===== src/rtl/keypad_pkg.sv =====
// Shared constants, state encoding and helpers for the 4x4 keypad scanner.
package keypad_pkg;

  localparam int ROWS = 4;
  localparam int COLS = 4;
  localparam int KEYS = 16;

  typedef enum logic {
    ST_IDLE = 1'b0,
    ST_SCAN = 1'b1
  } scan_state_e;

  // Active-low snapshot with no key down.
  localparam logic [KEYS-1:0] KEY_RELEASED_ALL = 16'hFFFF;

  // Bit position of a key inside the active-low snapshot.
  function automatic int unsigned key_index(input int unsigned row, input int unsigned col);
    return row * COLS + col;
  endfunction

  // Active-low row drive pattern selecting exactly one row.
  function automatic logic [ROWS-1:0] row_drive(input logic [1:0] row);
    return ~(ROWS'(1) << row);
  endfunction

  // Number of keys held (zero bits) in an active-low snapshot.
  function automatic logic [4:0] count_pressed(input logic [KEYS-1:0] keys_n);
    logic [4:0] n;
    n = '0;
    for (int i = 0; i < KEYS; i++) begin
      if (!keys_n[i]) n = n + 5'd1;
    end
    return n;
  endfunction

endpackage


===== src/rtl/sync2.sv =====
// Parameterised-width two-flop synchroniser; resets to all-ones so
// pulled-up lines read as idle until real samples arrive.
module sync2 #(
  parameter int WIDTH = 4
) (
  input  logic             clk,
  input  logic             rstn,
  input  logic [WIDTH-1:0] d_i,
  output logic [WIDTH-1:0] q_o
);

  logic [WIDTH-1:0] meta_q;
  logic [WIDTH-1:0] sync_q;

  // Two-stage capture of the asynchronous input.
  always_ff @(posedge clk or negedge rstn) begin
    if (!rstn) begin
      meta_q <= '1;
      sync_q <= '1;
    end else begin
      meta_q <= d_i;
      sync_q <= meta_q;
    end
  end

  assign q_o = sync_q;

endmodule


===== src/rtl/keypad_scan_ctrl.sv =====
// Row-at-a-time scanner for a 4x4 matrix keypad. Builds an active-low
// 16-key snapshot and publishes it once per complete frame together with
// a one-cycle frame strobe and a multi-key flag.
module keypad_scan_ctrl
  import keypad_pkg::*;
#(
  parameter int SETTLE_CYC = 999
) (
  input  logic        clk,
  input  logic        rstn,
  input  logic        scan_en,
  input  logic [3:0]  col_in,
  output logic [3:0]  row_out,
  output logic [15:0] key_state,
  output logic        frame_done,
  output logic        multi_key
);

  localparam logic [19:0] SETTLE_LAST = 20'(SETTLE_CYC);

  scan_state_e      state_q;
  logic [1:0]       row_idx_q;
  logic [19:0]      cnt_q;
  logic [KEYS-1:0]  shadow_q;
  logic [ROWS-1:0]  row_out_q;
  logic [KEYS-1:0]  key_state_q;
  logic             frame_done_q;
  logic             multi_key_q;

  logic [COLS-1:0]  col_sync;
  logic [KEYS-1:0]  shadow_merged;
  logic             sample_edge;
  logic             last_row;

  sync2 #(
    .WIDTH(COLS)
  ) u_col_sync (
    .clk  (clk),
    .rstn (rstn),
    .d_i  (col_in),
    .q_o  (col_sync)
  );

  assign sample_edge = (state_q == ST_SCAN) && (cnt_q == SETTLE_LAST);
  assign last_row    = (row_idx_q == 2'(ROWS - 1));

  // Shadow with the current row's nibble replaced by the synchronised columns.
  always_comb begin
    shadow_merged = shadow_q;
    shadow_merged[key_index(32'(row_idx_q), 0) +: COLS] = col_sync;
  end

  // Scan FSM: row sequencing, dwell counting, snapshot assembly and publishing.
  always_ff @(posedge clk or negedge rstn) begin
    if (!rstn) begin
      state_q      <= ST_IDLE;
      row_idx_q    <= 2'd0;
      cnt_q        <= '0;
      shadow_q     <= KEY_RELEASED_ALL;
      row_out_q    <= '1;
      key_state_q  <= KEY_RELEASED_ALL;
      frame_done_q <= 1'b0;
      multi_key_q  <= 1'b0;
    end else begin
      frame_done_q <= 1'b0;
      case (state_q)
        ST_IDLE: begin
          row_out_q <= '1;
          if (scan_en) begin
            state_q   <= ST_SCAN;
            row_idx_q <= 2'd0;
            cnt_q     <= '0;
            row_out_q <= row_drive(2'd0);
          end
        end
        ST_SCAN: begin
          if (!scan_en && !(sample_edge && last_row)) begin
            // Abort: a partially assembled frame is never published.
            state_q   <= ST_IDLE;
            row_idx_q <= 2'd0;
            cnt_q     <= '0;
            shadow_q  <= KEY_RELEASED_ALL;
            row_out_q <= '1;
          end else if (sample_edge) begin
            shadow_q  <= shadow_merged;
            cnt_q     <= '0;
            row_idx_q <= row_idx_q + 2'd1;
            row_out_q <= row_drive(row_idx_q + 2'd1);
            if (last_row) begin
              key_state_q  <= shadow_merged;
              frame_done_q <= 1'b1;
              multi_key_q  <= (count_pressed(shadow_merged) > 5'd1);
              shadow_q     <= KEY_RELEASED_ALL;
              if (!scan_en) begin
                // Frame completed on the way out; stop with rows released.
                state_q   <= ST_IDLE;
                row_out_q <= '1;
              end
            end
          end else begin
            cnt_q <= cnt_q + 20'd1;
          end
        end
        default: begin
          state_q   <= ST_IDLE;
          row_out_q <= '1;
        end
      endcase
    end
  end

  assign row_out    = row_out_q;
  assign key_state  = key_state_q;
  assign frame_done = frame_done_q;
  assign multi_key  = multi_key_q;

endmodule


===== config.mk =====
export PLATFORM = ihp-sg13g2
export DESIGN_NAME = keypad_scan_ctrl
export DESIGN_NICKNAME = d
export VERILOG_FILES = /design/src/rtl/keypad_pkg.sv /design/src/rtl/sync2.sv /design/src/rtl/keypad_scan_ctrl.sv
export SDC_FILE = /design/constraint.sdc
export NUM_CORES = 1
export LEC_CHECK = 0
export BUFFER_PORTS_ARGS = -buffer_cell sg13g2_buf_4
export CORE_MARGIN = 22
export CORE_UTILIZATION = 45
export CTS_CLUSTER_DIAMETER = 120
export DETAILED_ROUTE_END_ITERATION = 7
export PLACE_DENSITY_LB_ADDON = 0.3
export SLEW_MARGIN = 40
export SYNTH_ARGS = -nofsm -noshare
export SYNTH_HDL_FRONTEND = slang
export SYNTH_SLANG_ARGS = --single-unit

===== constraint.sdc =====
create_clock -name clk -period 1.85 [get_ports clk]
set_clock_uncertainty 0.2 [all_clocks]
set_input_delay 0.185 -clock clk [delete_from_list [all_inputs] [get_ports clk]]
set_output_delay 0.185 -clock clk [all_outputs]
set_load 0.01 [all_outputs]

===== ihp-sg13g2_excerpts/config.mk =====
# Some lines of ihp-sg13g2/config.mk
# The design's config.mk overrides what is set with ?=.
export DONT_USE_CELLS += \
sg13g2_lgcp_1 \
sg13g2_sighold \
sg13g2_slgcp_1 \
sg13g2_dfrbp_2
export MIN_ROUTING_LAYER    ?= Metal2
export MAX_ROUTING_LAYER    ?= Metal5

===== ihp-sg13g2_excerpts/tech.lef =====
# Some lines of ihp-sg13g2/lef/sg13g2_tech.lef
LAYER Metal2
  TYPE ROUTING ;
  DIRECTION VERTICAL ;
  PITCH 0.48 ;
  WIDTH 0.20 ;
END Metal2
LAYER Metal3
  TYPE ROUTING ;
  DIRECTION HORIZONTAL ;
  PITCH 0.42 ;
  WIDTH 0.20 ;
END Metal3
LAYER Metal4
  TYPE ROUTING ;
  DIRECTION VERTICAL ;
  PITCH 0.48 ;
  WIDTH 0.20 ;
END Metal4
LAYER Metal5
  TYPE ROUTING ;
  DIRECTION HORIZONTAL ;
  PITCH 0.42 ;
  WIDTH 0.20 ;
END Metal5
# Some lines of ihp-sg13g2/lef/sg13g2_stdcell.lef
SITE CoreSite
  CLASS CORE ;
  SIZE 0.48 BY 3.78 ;
END CoreSite

===== ihp-sg13g2_excerpts/setRC.tcl =====
# Some lines of ihp-sg13g2/setRC.tcl
# Resistance in kohm and capacitance in pF, per um of wire. Final timing uses extracted values instead.
set_layer_rc -layer Metal2 -resistance 2.53519E-03 -capacitance 1.69121E-04
set_layer_rc -layer Metal3 -resistance 1.54329E-03 -capacitance 1.82832E-04
set_layer_rc -layer Metal4 -resistance 6.31424E-04 -capacitance 1.66454E-04
set_layer_rc -layer Metal5 -resistance 6.84051E-04 -capacitance 8.57431E-05
set_wire_rc -signal -resistance 2.07259E-03 -capacitance 1.73072E-04
set_wire_rc -clock -resistance 2.48603E-03 -capacitance 1.44812E-04

===== ihp-sg13g2_excerpts/cells.lib =====
/* Parts of the Liberty data used for synthesis and timing (excerpt, values as in the source). It
   holds, for a selection of cell families, the type with the most total area after synthesis. It
   also covers part of the worst setup path after synthesis. Delay tables are given for some arcs of
   that path, cut to the rows and columns near its slews and loads. Further tables are examples,
   with their first few index points only. Other cells, attributes and tables are omitted. */
/* ihp-sg13g2/lib/sg13g2_stdcell_typ_1p20V_25C.lib */
library (sg13g2_stdcell_typ_1p20V_25C) {
  delay_model : table_lookup;
  capacitive_load_unit (1,pf);
  leakage_power_unit : "1pW";
  time_unit : "1ns";
  voltage_unit : "1V";
  nom_temperature : 25;
  nom_voltage : 1.2;
  operating_conditions (sg13g2_stdcell_typ_1p20V_25C) {
    process : 1;
    temperature : 25;
    voltage : 1.2;
  }
  power_lut_template (POWER_7x7ds1) {
    variable_1 : input_transition_time;
    variable_2 : total_output_net_capacitance;
  }
  lu_table_template (TIMING_DELAY_7x7ds1) {
    variable_1 : input_net_transition;
    variable_2 : total_output_net_capacitance;
  }
  power_lut_template (passive_POWER_7x1ds1) {
    variable_1 : input_transition_time;
  }
  cell (sg13g2_a21oi_1) {
    area : 9.072;
    cell_leakage_power : 114.477;
    pin (Y) {
      direction : "output";
      function : "!((A1*A2)+B1)";
      max_capacitance : 0.3;
    }
    pin (A1) {
      direction : "input";
      capacitance : 0.00301392;
      rise_capacitance : 0.00298592;
      fall_capacitance : 0.00304192;
    }
    pin (A2) {
      direction : "input";
      capacitance : 0.00304949;
      rise_capacitance : 0.00309582;
      fall_capacitance : 0.00300316;
    }
    pin (B1) {
      direction : "input";
      capacitance : 0.00287829;
      rise_capacitance : 0.0029488;
      fall_capacitance : 0.00280779;
    }
  }
  cell (sg13g2_and4_1) {
    area : 14.5152;
    pin (X) {
      direction : "output";
      function : "(A*B*C*D)";
      max_capacitance : 0.3;
      timing () {
        related_pin : "C";
        timing_sense : positive_unate;
        timing_type : combinational;
        cell_rise (TIMING_DELAY_7x7ds1) {
          index_1 ("0.0966, 0.174");
          index_2 ("0.001, 0.0234");
          values ( \
            "0.163985, 0.247489", \
            "0.185561, 0.270213" \
          );
        }
      }
    }
    pin (A) {
      direction : "input";
      capacitance : 0.00236977;
      rise_capacitance : 0.0023564;
      fall_capacitance : 0.00238314;
    }
    pin (B) {
      direction : "input";
      capacitance : 0.00249579;
      rise_capacitance : 0.00253026;
      fall_capacitance : 0.00246131;
    }
    pin (C) {
      direction : "input";
      capacitance : 0.00249119;
      rise_capacitance : 0.00253497;
      fall_capacitance : 0.00244741;
    }
    pin (D) {
      direction : "input";
      capacitance : 0.00249915;
      rise_capacitance : 0.00255237;
      fall_capacitance : 0.00244592;
    }
  }
  cell (sg13g2_buf_8) {
    area : 23.5872;
    pin (X) {
      direction : "output";
      function : "A";
      max_capacitance : 2.4;
      timing () {
        related_pin : "A";
        timing_sense : positive_unate;
        timing_type : combinational;
        cell_rise (TIMING_DELAY_7x7ds1) {
          index_1 ("0.0186, 0.0966, 0.174");
          index_2 ("0.001, 0.1872");
          values ( \
            "0.0558704, 0.128711", \
            "0.0936785, 0.167695", \
            "0.118276, 0.194256" \
          );
        }
      }
    }
    pin (A) {
      direction : "input";
      capacitance : 0.00856578;
      rise_capacitance : 0.00870885;
      fall_capacitance : 0.00842272;
    }
  }
  cell (sg13g2_dfrbpq_1) {
    area : 48.9888;
    cell_leakage_power : 510.516;
    pin (Q) {
      direction : "output";
      function : "IQ";
      max_capacitance : 0.3;
      timing () {
        related_pin : "CLK";
        timing_sense : non_unate;
        timing_type : rising_edge;
        cell_rise (TIMING_DELAY_7x7ds1) {
          index_1 ("0.0186, 0.0966");
          index_2 ("0.001, 0.0234");
          values ( \
            "0.156312, 0.221556", \
            "0.193883, 0.259702" \
          );
        }
      }
    }
    pin (CLK) {
      direction : "input";
      capacitance : 0.00276968;
      rise_capacitance : 0.00296935;
      fall_capacitance : 0.00253673;
      internal_power () {
        rise_power (passive_POWER_7x1ds1) {
          index_1 ("0.0186, 0.0966");
          values ( \
            "0.0110468, 0.0106605" \
          );
        }
      }
    }
    pin (D) {
      direction : "input";
      capacitance : 0.00141962;
      rise_capacitance : 0.00140953;
      fall_capacitance : 0.00142972;
    }
    pin (RESET_B) {
      direction : "input";
      capacitance : 0.00508666;
      rise_capacitance : 0.00509659;
      fall_capacitance : 0.00507838;
    }
    ff (IQ,IQN) {
      clear : "RESET_B'";
      clocked_on : "CLK";
      next_state : "D";
    }
  }
  cell (sg13g2_nand2_1) {
    area : 7.2576;
    cell_leakage_power : 81.2456;
    pin (Y) {
      direction : "output";
      function : "!(A*B)";
      max_capacitance : 0.3;
    }
    pin (A) {
      direction : "input";
      capacitance : 0.00288593;
      rise_capacitance : 0.00292764;
      fall_capacitance : 0.00284422;
    }
    pin (B) {
      direction : "input";
      capacitance : 0.00297812;
      rise_capacitance : 0.00309603;
      fall_capacitance : 0.0028602;
    }
  }
  cell (sg13g2_nand3_1) {
    area : 9.072;
    pin (Y) {
      direction : "output";
      function : "!(A*B*C)";
      max_capacitance : 0.3;
      timing () {
        related_pin : "C";
        timing_sense : negative_unate;
        timing_type : combinational;
        cell_fall (TIMING_DELAY_7x7ds1) {
          index_1 ("0.0186, 0.0966");
          index_2 ("0.001, 0.0234, 0.039");
          values ( \
            "0.0571511, 0.192513, 0.285443", \
            "0.0828929, 0.223763, 0.317191" \
          );
        }
      }
    }
    pin (A) {
      direction : "input";
      capacitance : 0.00287977;
      rise_capacitance : 0.00291574;
      fall_capacitance : 0.0028438;
    }
    pin (B) {
      direction : "input";
      capacitance : 0.00300949;
      rise_capacitance : 0.00311491;
      fall_capacitance : 0.00290407;
    }
    pin (C) {
      direction : "input";
      capacitance : 0.00297917;
      rise_capacitance : 0.00310025;
      fall_capacitance : 0.00285809;
    }
  }
  cell (sg13g2_nor4_2) {
    area : 21.7728;
    pin (Y) {
      direction : "output";
      function : "!(A+B+C+D)";
      max_capacitance : 0.6;
      timing () {
        related_pin : "B";
        timing_sense : negative_unate;
        timing_type : combinational;
        cell_rise (TIMING_DELAY_7x7ds1) {
          index_1 ("0.174, 0.3294, 0.6408");
          index_2 ("0.001, 0.0468, 0.078");
          values ( \
            "0.148284, 0.429142, 0.614416", \
            "0.171035, 0.469407, 0.655678", \
            "0.198486, 0.541047, 0.735455" \
          );
        }
      }
    }
    pin (A) {
      direction : "input";
      capacitance : 0.00575888;
      rise_capacitance : 0.00569235;
      fall_capacitance : 0.0058254;
    }
    pin (B) {
      direction : "input";
      capacitance : 0.00571716;
      rise_capacitance : 0.00569981;
      fall_capacitance : 0.0057345;
    }
    pin (C) {
      direction : "input";
      capacitance : 0.00567206;
      rise_capacitance : 0.00570015;
      fall_capacitance : 0.00564397;
    }
    pin (D) {
      direction : "input";
      capacitance : 0.00553397;
      rise_capacitance : 0.00571868;
      fall_capacitance : 0.00534926;
    }
  }
  cell (sg13g2_o21ai_1) {
    area : 9.072;
    cell_leakage_power : 126.64;
    pin (Y) {
      direction : "output";
      function : "!((A1+A2)*B1)";
      max_capacitance : 0.3;
      internal_power () {
        related_pin : "B1";
        rise_power (POWER_7x7ds1) {
          index_1 ("0.0186, 0.0966, 0.174");
          index_2 ("0.001, 0.0234");
          values ( \
            "0.00172614, 0.00224959", \
            "0.00156982, 0.00200902", \
            "0.00172095, 0.00186158" \
          );
        }
      }
    }
    pin (A1) {
      direction : "input";
      capacitance : 0.00337155;
      rise_capacitance : 0.00346418;
      fall_capacitance : 0.00327892;
    }
    pin (A2) {
      direction : "input";
      capacitance : 0.0033406;
      rise_capacitance : 0.00352754;
      fall_capacitance : 0.00315366;
    }
    pin (B1) {
      direction : "input";
      capacitance : 0.00320963;
      rise_capacitance : 0.00329962;
      fall_capacitance : 0.00311964;
    }
  }
  cell (sg13g2_or3_1) {
    area : 12.7008;
    pin (X) {
      direction : "output";
      function : "(A+B+C)";
      max_capacitance : 0.3;
      timing () {
        related_pin : "C";
        timing_sense : positive_unate;
        timing_type : combinational;
        cell_fall (TIMING_DELAY_7x7ds1) {
          index_1 ("0.0186, 0.0966, 0.174");
          index_2 ("0.001, 0.0234, 0.039");
          values ( \
            "0.11264, 0.18736, 0.225768", \
            "0.141305, 0.216676, 0.254781", \
            "0.164365, 0.241043, 0.27962" \
          );
        }
      }
    }
    pin (A) {
      direction : "input";
      capacitance : 0.00259423;
      rise_capacitance : 0.00260481;
      fall_capacitance : 0.00258366;
    }
    pin (B) {
      direction : "input";
      capacitance : 0.00252763;
      rise_capacitance : 0.00256438;
      fall_capacitance : 0.00249088;
    }
    pin (C) {
      direction : "input";
      capacitance : 0.00240308;
      rise_capacitance : 0.00249939;
      fall_capacitance : 0.00230678;
    }
  }
}

==> After elaboration in Yosys (flattened, before gate mapping) <==
Index checks and enable logic that the tools add are counted.
{ "totals": {"input_bits": 7, "reg_bits": 69} }
{ "classes": {"shift": 3, "n_eq_ne": 4, "order_cmp": 1, "add_sub_neg": 18, "n_reduce_logical": 9, "n_bitwise": 3, "muxes": 107} }
{ "ops": {"columns": ["operator", "count"], "rows": [
  ["5-bit 2-to-1 mux", 79],
  ["5-bit by 1-bit adder with 5-bit output, second input constant", 15],
  ["20-bit 2-to-1 mux", 3],
  ["16-bit 2-to-1 mux", 3],
  ["20-bit case mux with 2 select lines", 1],
  ["4-bit negator with 34-bit output", 1],
  ["4-bit by 34-bit variable shift with 16-bit output, first input constant", 1],
  ["4-bit by 34-bit variable part select with 16-bit output", 1],
  ["20-bit by 1-bit adder with 20-bit output, second input constant", 1],
  ["20-bit by 10-bit equality test with 1-bit output, second input constant", 1],
  ["16-bit bitwise mux", 1],
  ["4-bit 2-to-1 mux", 4],
  ["1-bit 2-to-1 mux", 10],
  ["4-bit case mux with 2 select lines", 1],
  ["2-bit 2-to-1 mux", 3],
  ["5-bit by 1-bit greater-than comparator with 1-bit output, second input constant", 1],
  ["4-bit inverter", 1],
  ["2-bit case mux with 2 select lines", 1],
  ["2-bit AND reduction", 2],
  ["4-bit AND reduction", 1],
  ["1-bit by 2-bit left shift with 4-bit output, first input constant", 1],
  ["1-bit logical AND", 3],
  ["3-bit by 1-bit != test with 1-bit output, second input constant", 1],
  ["2-bit by 1-bit adder with 2-bit output, second input constant", 1],
  ["6 further kinds", 8]
]} }

==> Logic depth before layout (Yosys ltp) <==
{ "logic_depth": {"depth_word": 99, "depth_mapped": 10} }

==> Cells and area by module <==
Synthesis repeated with hierarchy kept, for this count alone.
{ "unflattened": {"cells_unflattened": 422, "area_unflattened_um2": 6524.4} }
{ "modules_own_cells": {"columns": ["mod", "instances", "cells_each", "area_each_um2"], "rows": [
  ["keypad_scan_ctrl", 1, 406, 6074.4],
  ["sync2", 1, 16, 450.0]
]} }

==> Least setup slack after synthesis <==
Ideal clock, no wire load.
{ "synth_timing": {"kind": "register to register", "startpoint": "register cnt_q[0]", "endpoint": "register cnt_q[19]", "setup_time_ns": 0.119, "path_buffers": 1, "t_required_ns": 1.531, "setup_slack_ns": 0.286, "period_less_slack_ns": 1.564, "arrival_ns": 1.245, "path_stages_with_launch": 9, "path_cell_list": "dfrbpq_1 -> nand3_1 -> nor4_2 -> and4_1 -> and2_2 -> buf_8 -> nand3_1 -> or3_1 -> nand3_1"} }
{ "synth_between": {"elab_chain_len": 7, "elab_cells_between_ends": 9, "cone_classes": "add/sub (1); eq/ne (1); mux (3); reduce/logical (4)"} }
{ "synth_rtl": {"columns": ["element", "line", "rtl"], "rows": [
  ["start: declaration", "keypad_scan_ctrl.sv:23", "logic [19:0] cnt_q;"],
  ["start signal: assignment", "keypad_scan_ctrl.sv:101", "cnt_q <= cnt_q + 20'd1;"],
  ["branches (longest 5 deep; another with 20-bit by 1-bit adder with 20-bit output)", null, null],
  ["20-bit 2-to-1 mux *", "keypad_scan_ctrl.sv:77", "if (!scan_en && !(sample_edge && last_row)) begin"],
  ["20-bit case mux with 2 select lines *", "keypad_scan_ctrl.sv:66", "case (state_q)"]
]} }
Every way passes the cells marked *.
A chain may end at the register's enable or synchronous reset.

==> Worst setup path after layout <==
Same ends and word-level chain as after synthesis.

==> The excerpt's cells in the synthesized netlist <==
{ "synth_cell_usage": {"columns": ["cell_type", "count", "area_um2"], "rows": [
  ["dfrbpq_1", 69, 3380.2],
  ["o21ai_1", 58, 526.2],
  ["nand2_1", 46, 333.8],
  ["a21oi_1", 30, 272.2],
  ["nand3_1", 16, 145.2],
  ["buf_8", 2, 47.2],
  ["nor4_2", 2, 43.5],
  ["and4_1", 1, 14.5],
  ["or3_1", 1, 12.7],
  ["other types (25)", 193, 1779.6],
  ["total", 418, 6555.1]
]} }

==> Cell delays on the worst setup path before layout <==
Ideal clock, no wire load.
{ "synth_launch": {"kind": "register to register", "launch_clock_arrival_ns": 0.0000} }
{ "synth_path_arcs": {"columns": ["cell_type", "pins", "edges", "input_transition_ns", "fanout", "load_pF", "cell_delay_ns"], "rows": [
  ["dfrbpq_1", "CLK -> Q", "rise -> rise", 0.0000, 6, 0.0194, 0.2009],
  ["nand3_1", "A -> Y", "rise -> fall", 0.0878, 6, 0.0202, 0.1918],
  ["nor4_2", "B -> Y", "fall -> rise", 0.1893, 3, 0.0082, 0.1951],
  ["and4_1", "C -> X", "rise -> rise", 0.1409, 3, 0.0087, 0.2052],
  ["and2_2", "B -> X", "rise -> rise", 0.0616, 1, 0.0087, 0.1181],
  ["buf_8", "A -> X", "rise -> rise", 0.0379, 6, 0.0185, 0.0721],
  ["nand3_1", "C -> Y", "rise -> fall", 0.0237, 2, 0.0052, 0.0841],
  ["or3_1", "C -> X", "fall -> fall", 0.0736, 1, 0.0029, 0.1391],
  ["nand3_1", "C -> Y", "fall -> rise", 0.0342, 1, 0.0014, 0.0387]
]} }
{ "synth_path_end": {"arrival_ns": 1.2451, "t_required_ns": 1.5310, "setup_slack_ns": 0.2859} }

==> metrics.txt <==
antenna violations before repair 0; diode count 0; crit path from cnt_q[0]; Clock Tree Root buf_4; final core occ 54.6%; worst rel slew slack about 85%; Min-Delay Path Class reg2reg; Mean Syn Cell Area about 16 um2; Ports 29; DR vias 3,112; first-pass GRT wire length between 15,000 and 20,000 um; worst hold slack between 0.08 and 0.09 ns; top post-synthesis cells by area dfrbpq_1, o21ai_1, nand2_1; CTS max path bufs 2; Hold Path Cell Cnt 2; Switching Share ~16%; WL Metal3 around 4700 um; hold-critical path endpoint key_state[1]; worst-path maximum fanout 6; violated checks fanout limit; Synth warnings 1; outcome complete, but fails checks; final setup margin 0.135 ns; Placer Congestion 0.476; slowest CP cell dfrbpq_1; vias in the first global route roughly 3,000; Worst Path Arrival between 1.5 and 2 ns; P_int about 2.8 mW; Mapped Cells between 400 and 500; worst hold start key_state[1]; Starting DRT DRC Count ~160; Die H around 160 um; WL final between 10,000 and 15,000 um; gr ovfl total 0; CP dominant cell by count nand3_1; # Taps 0; total power between 3 and 4 mW; Net Sw Power between 0.5 and 0.6 mW; Initial Utilization between 40% and 50%; max incr delay on CP about 0.24 ns; flops & latches, synth between 60 and 70; pre-CTS setup slack 0.101 ns; RSZ-0062 raised after global routing no; Residual DRC 0; Reg area about 3400 um2; reg2reg path depth 8; H-Tree Depth 4; NumNets Final around 500; Worst Tran Pin Value about 0.38 ns; combinational power share about 3.9%; post-route ant nets 0; top_reg_cell synth dfrbpq_1; uppermost layer routed Metal5; Max Clk Rate around 580 MHz; Die ar. about 27,000 um2; DR WL Metal4 392 um; core area approximately 14,000 um2; Fillers 784; synthesized cell area around 6600 um2; cts bufs inserted 17; Synth-to-Final Area Change 17.5%; FF-to-FF End cnt_q[19]; Post-DP HPWL around 8500 um; CTS Sinks slightly below 70; maximum number of pins on one net before global-route repair 17; TritonCTS clock tree done; All-Layer GR Usage about 6%; Worst-path clk slew 0.03 ns; Slew Viols, Final 0; Final Hold Fails 0; sequential fraction of the synthesis area 51.6%; Port Buf Inserts 28; Skew-Pair Late Insertion Delay around 0.34 ns; FP Rows 31; worst vdd ir approximately 0.0036 V; Tmin final roughly 1.7 ns; wire length per cell approximately 22 um; max-fanout violation count 1; multi-input logic area roughly 2800 um2; Critical Path RT roughly 1.9 ns; largest area contributor in the netlist dfrbpq_1; Flop pwr share approximately 63%; Crit path max-delay family simple AND/OR/NAND/NOR gates; top-count cell post-synth dfrbpq_1; Tcrit/Tclk final 92.7%; Buf/Inv on CP 1; crit path launch type register; Yosys top cell area share around half; Via density 6.11; Yosys cell types 34; crit path kind reg2reg; commonest cells in the netlist dfrbpq_1, o21ai_1, nand2_1; layout cell share with drive strength beyond 1 approximately 11%; Pleak between 400 and 500 nW; drt pass-1 iters 4; register-to-register setup slack between 0.1 and 0.15 ns; CP Cell Sequence nand3_1 -> buf_1 -> nor4_2 -> and4_1 -> and2_2 -> nand3_1 -> or3_1 -> nand3_1; CP endpoint kind register; Crit Reg-Reg Startpoint cnt_q[0]; Max-cap violations 0; clock group share of total power around 34%; total negative slack 0 ns; die width roughly 160 um; Post-Syn Nets about 430; P per Cell Area approximately 430 nW/um2; WL Metal2 5920 um; endpoints failing setup 0
## cells by family (layout without fill, tap and decap cells)
| group | after synthesis | in the layout | synth area share (%) |
|---|---|---|---|
| buffers and inverters | 59 | 150 | 6.45 |
| muxes | 6 | 6 | 1.66 |
| xor gates and xnor gates | 11 | 11 | 2.44 |
| and+or+nand+nor | 164 | 164 | 21.8 |
| DFF | 69 | 69 | 51.6 |
| AOI/OAI and AO/OA | 109 | 109 | 16.0 |
## state kept, by name (all words and copies together), names as in the netlist
name               cells
u_col_sync.q_o         4
multi_key              1
row_idx_q              2
cnt_q                 20
shadow_q              16
row_out                4
state_q                1
key_state             16
frame_done             1
u_col_sync.meta_q      4
## through the flow
step / cells / instance area (um2)
4_1_cts: 509 / 7700
5_1_grt: 509 / 7710
3_3_place_gp: 471 / 7090
2_1_floorplan: 418 / 6560
6_report: 509 / 7710
3_5_place_dp: 471 / 7090
## metal layers
metal / vias to the layer above / track usage [%]
Metal5: - / 0
Metal4: 2 / 0
Metal3: 76 / 8.73
Metal2: 1384 / 15.7
Metal1: 1650 / -
## layout by cell type (no fill, tap or decap), drive strengths merged, types with 2 or more instances in the layout
master and n:
a21oi 30, nor2b 16, dfrbpq 69, inv 48
a22oi 8, nor3 14, and2 12, nor2 32
nor4 5, buf 92, xnor2 8, o21ai 58
xor2 3, nand3 16, a21o 12, or3 2
nand2b 3, dlygate4sd3 10, or2 4, mux2 6
nand2 46, nand4 10
## tightest hold or removal path: cells and delay by family (launching register included)
kind            cells  cell delay, ns
compound gates      1            0.04
flops               1            0.18
simple gates        1            0.04
## worst max-delay path by stage
| stage | to | depth (start not counted) |
|---|---|---|
| after floorplan | cnt_q[19] | 8 |
| after global placement | cnt_q[5] | 8 |
| after detailed placement | cnt_q[5] | 8 |
| after CTS | cnt_q[5] | 8 |
| after global routing | shadow_q[8] | 7 |
| final | cnt_q[19] | 8 |
## timing repair
item                                    CTS  global route
hold endpoints to repair                 24             0
setup buffers                             0             0
endpoints found under the setup margin    0             2
hold buffers                             10             0
resized for setup                         0             2
## area by class of cell
cell class              count  share of cell area [%]
clock inverters            11                   0.777
repair buffers             85                    11.9
multi-input cells         290                    35.7
flip-flops and latches     69                    43.9
inverters                  37                    2.61
clock buffers              17                    5.09
## power groups by stage
stage | Combinational (mW) | Sequential [mW] | Clock, mW
finish | 0.128 | 2.05 | 1.10
global route | 0.141 | 2.05 | 1.17
CTS | 0.129 | 2.05 | 1.11
detailed placement | 0.115 | 2.07 | 0
global placement | 0.113 | 2.07 | 0
floorplan | 0.0674 | 2.07 | 0
Note: power is estimated with default switching activity, not from simulation.
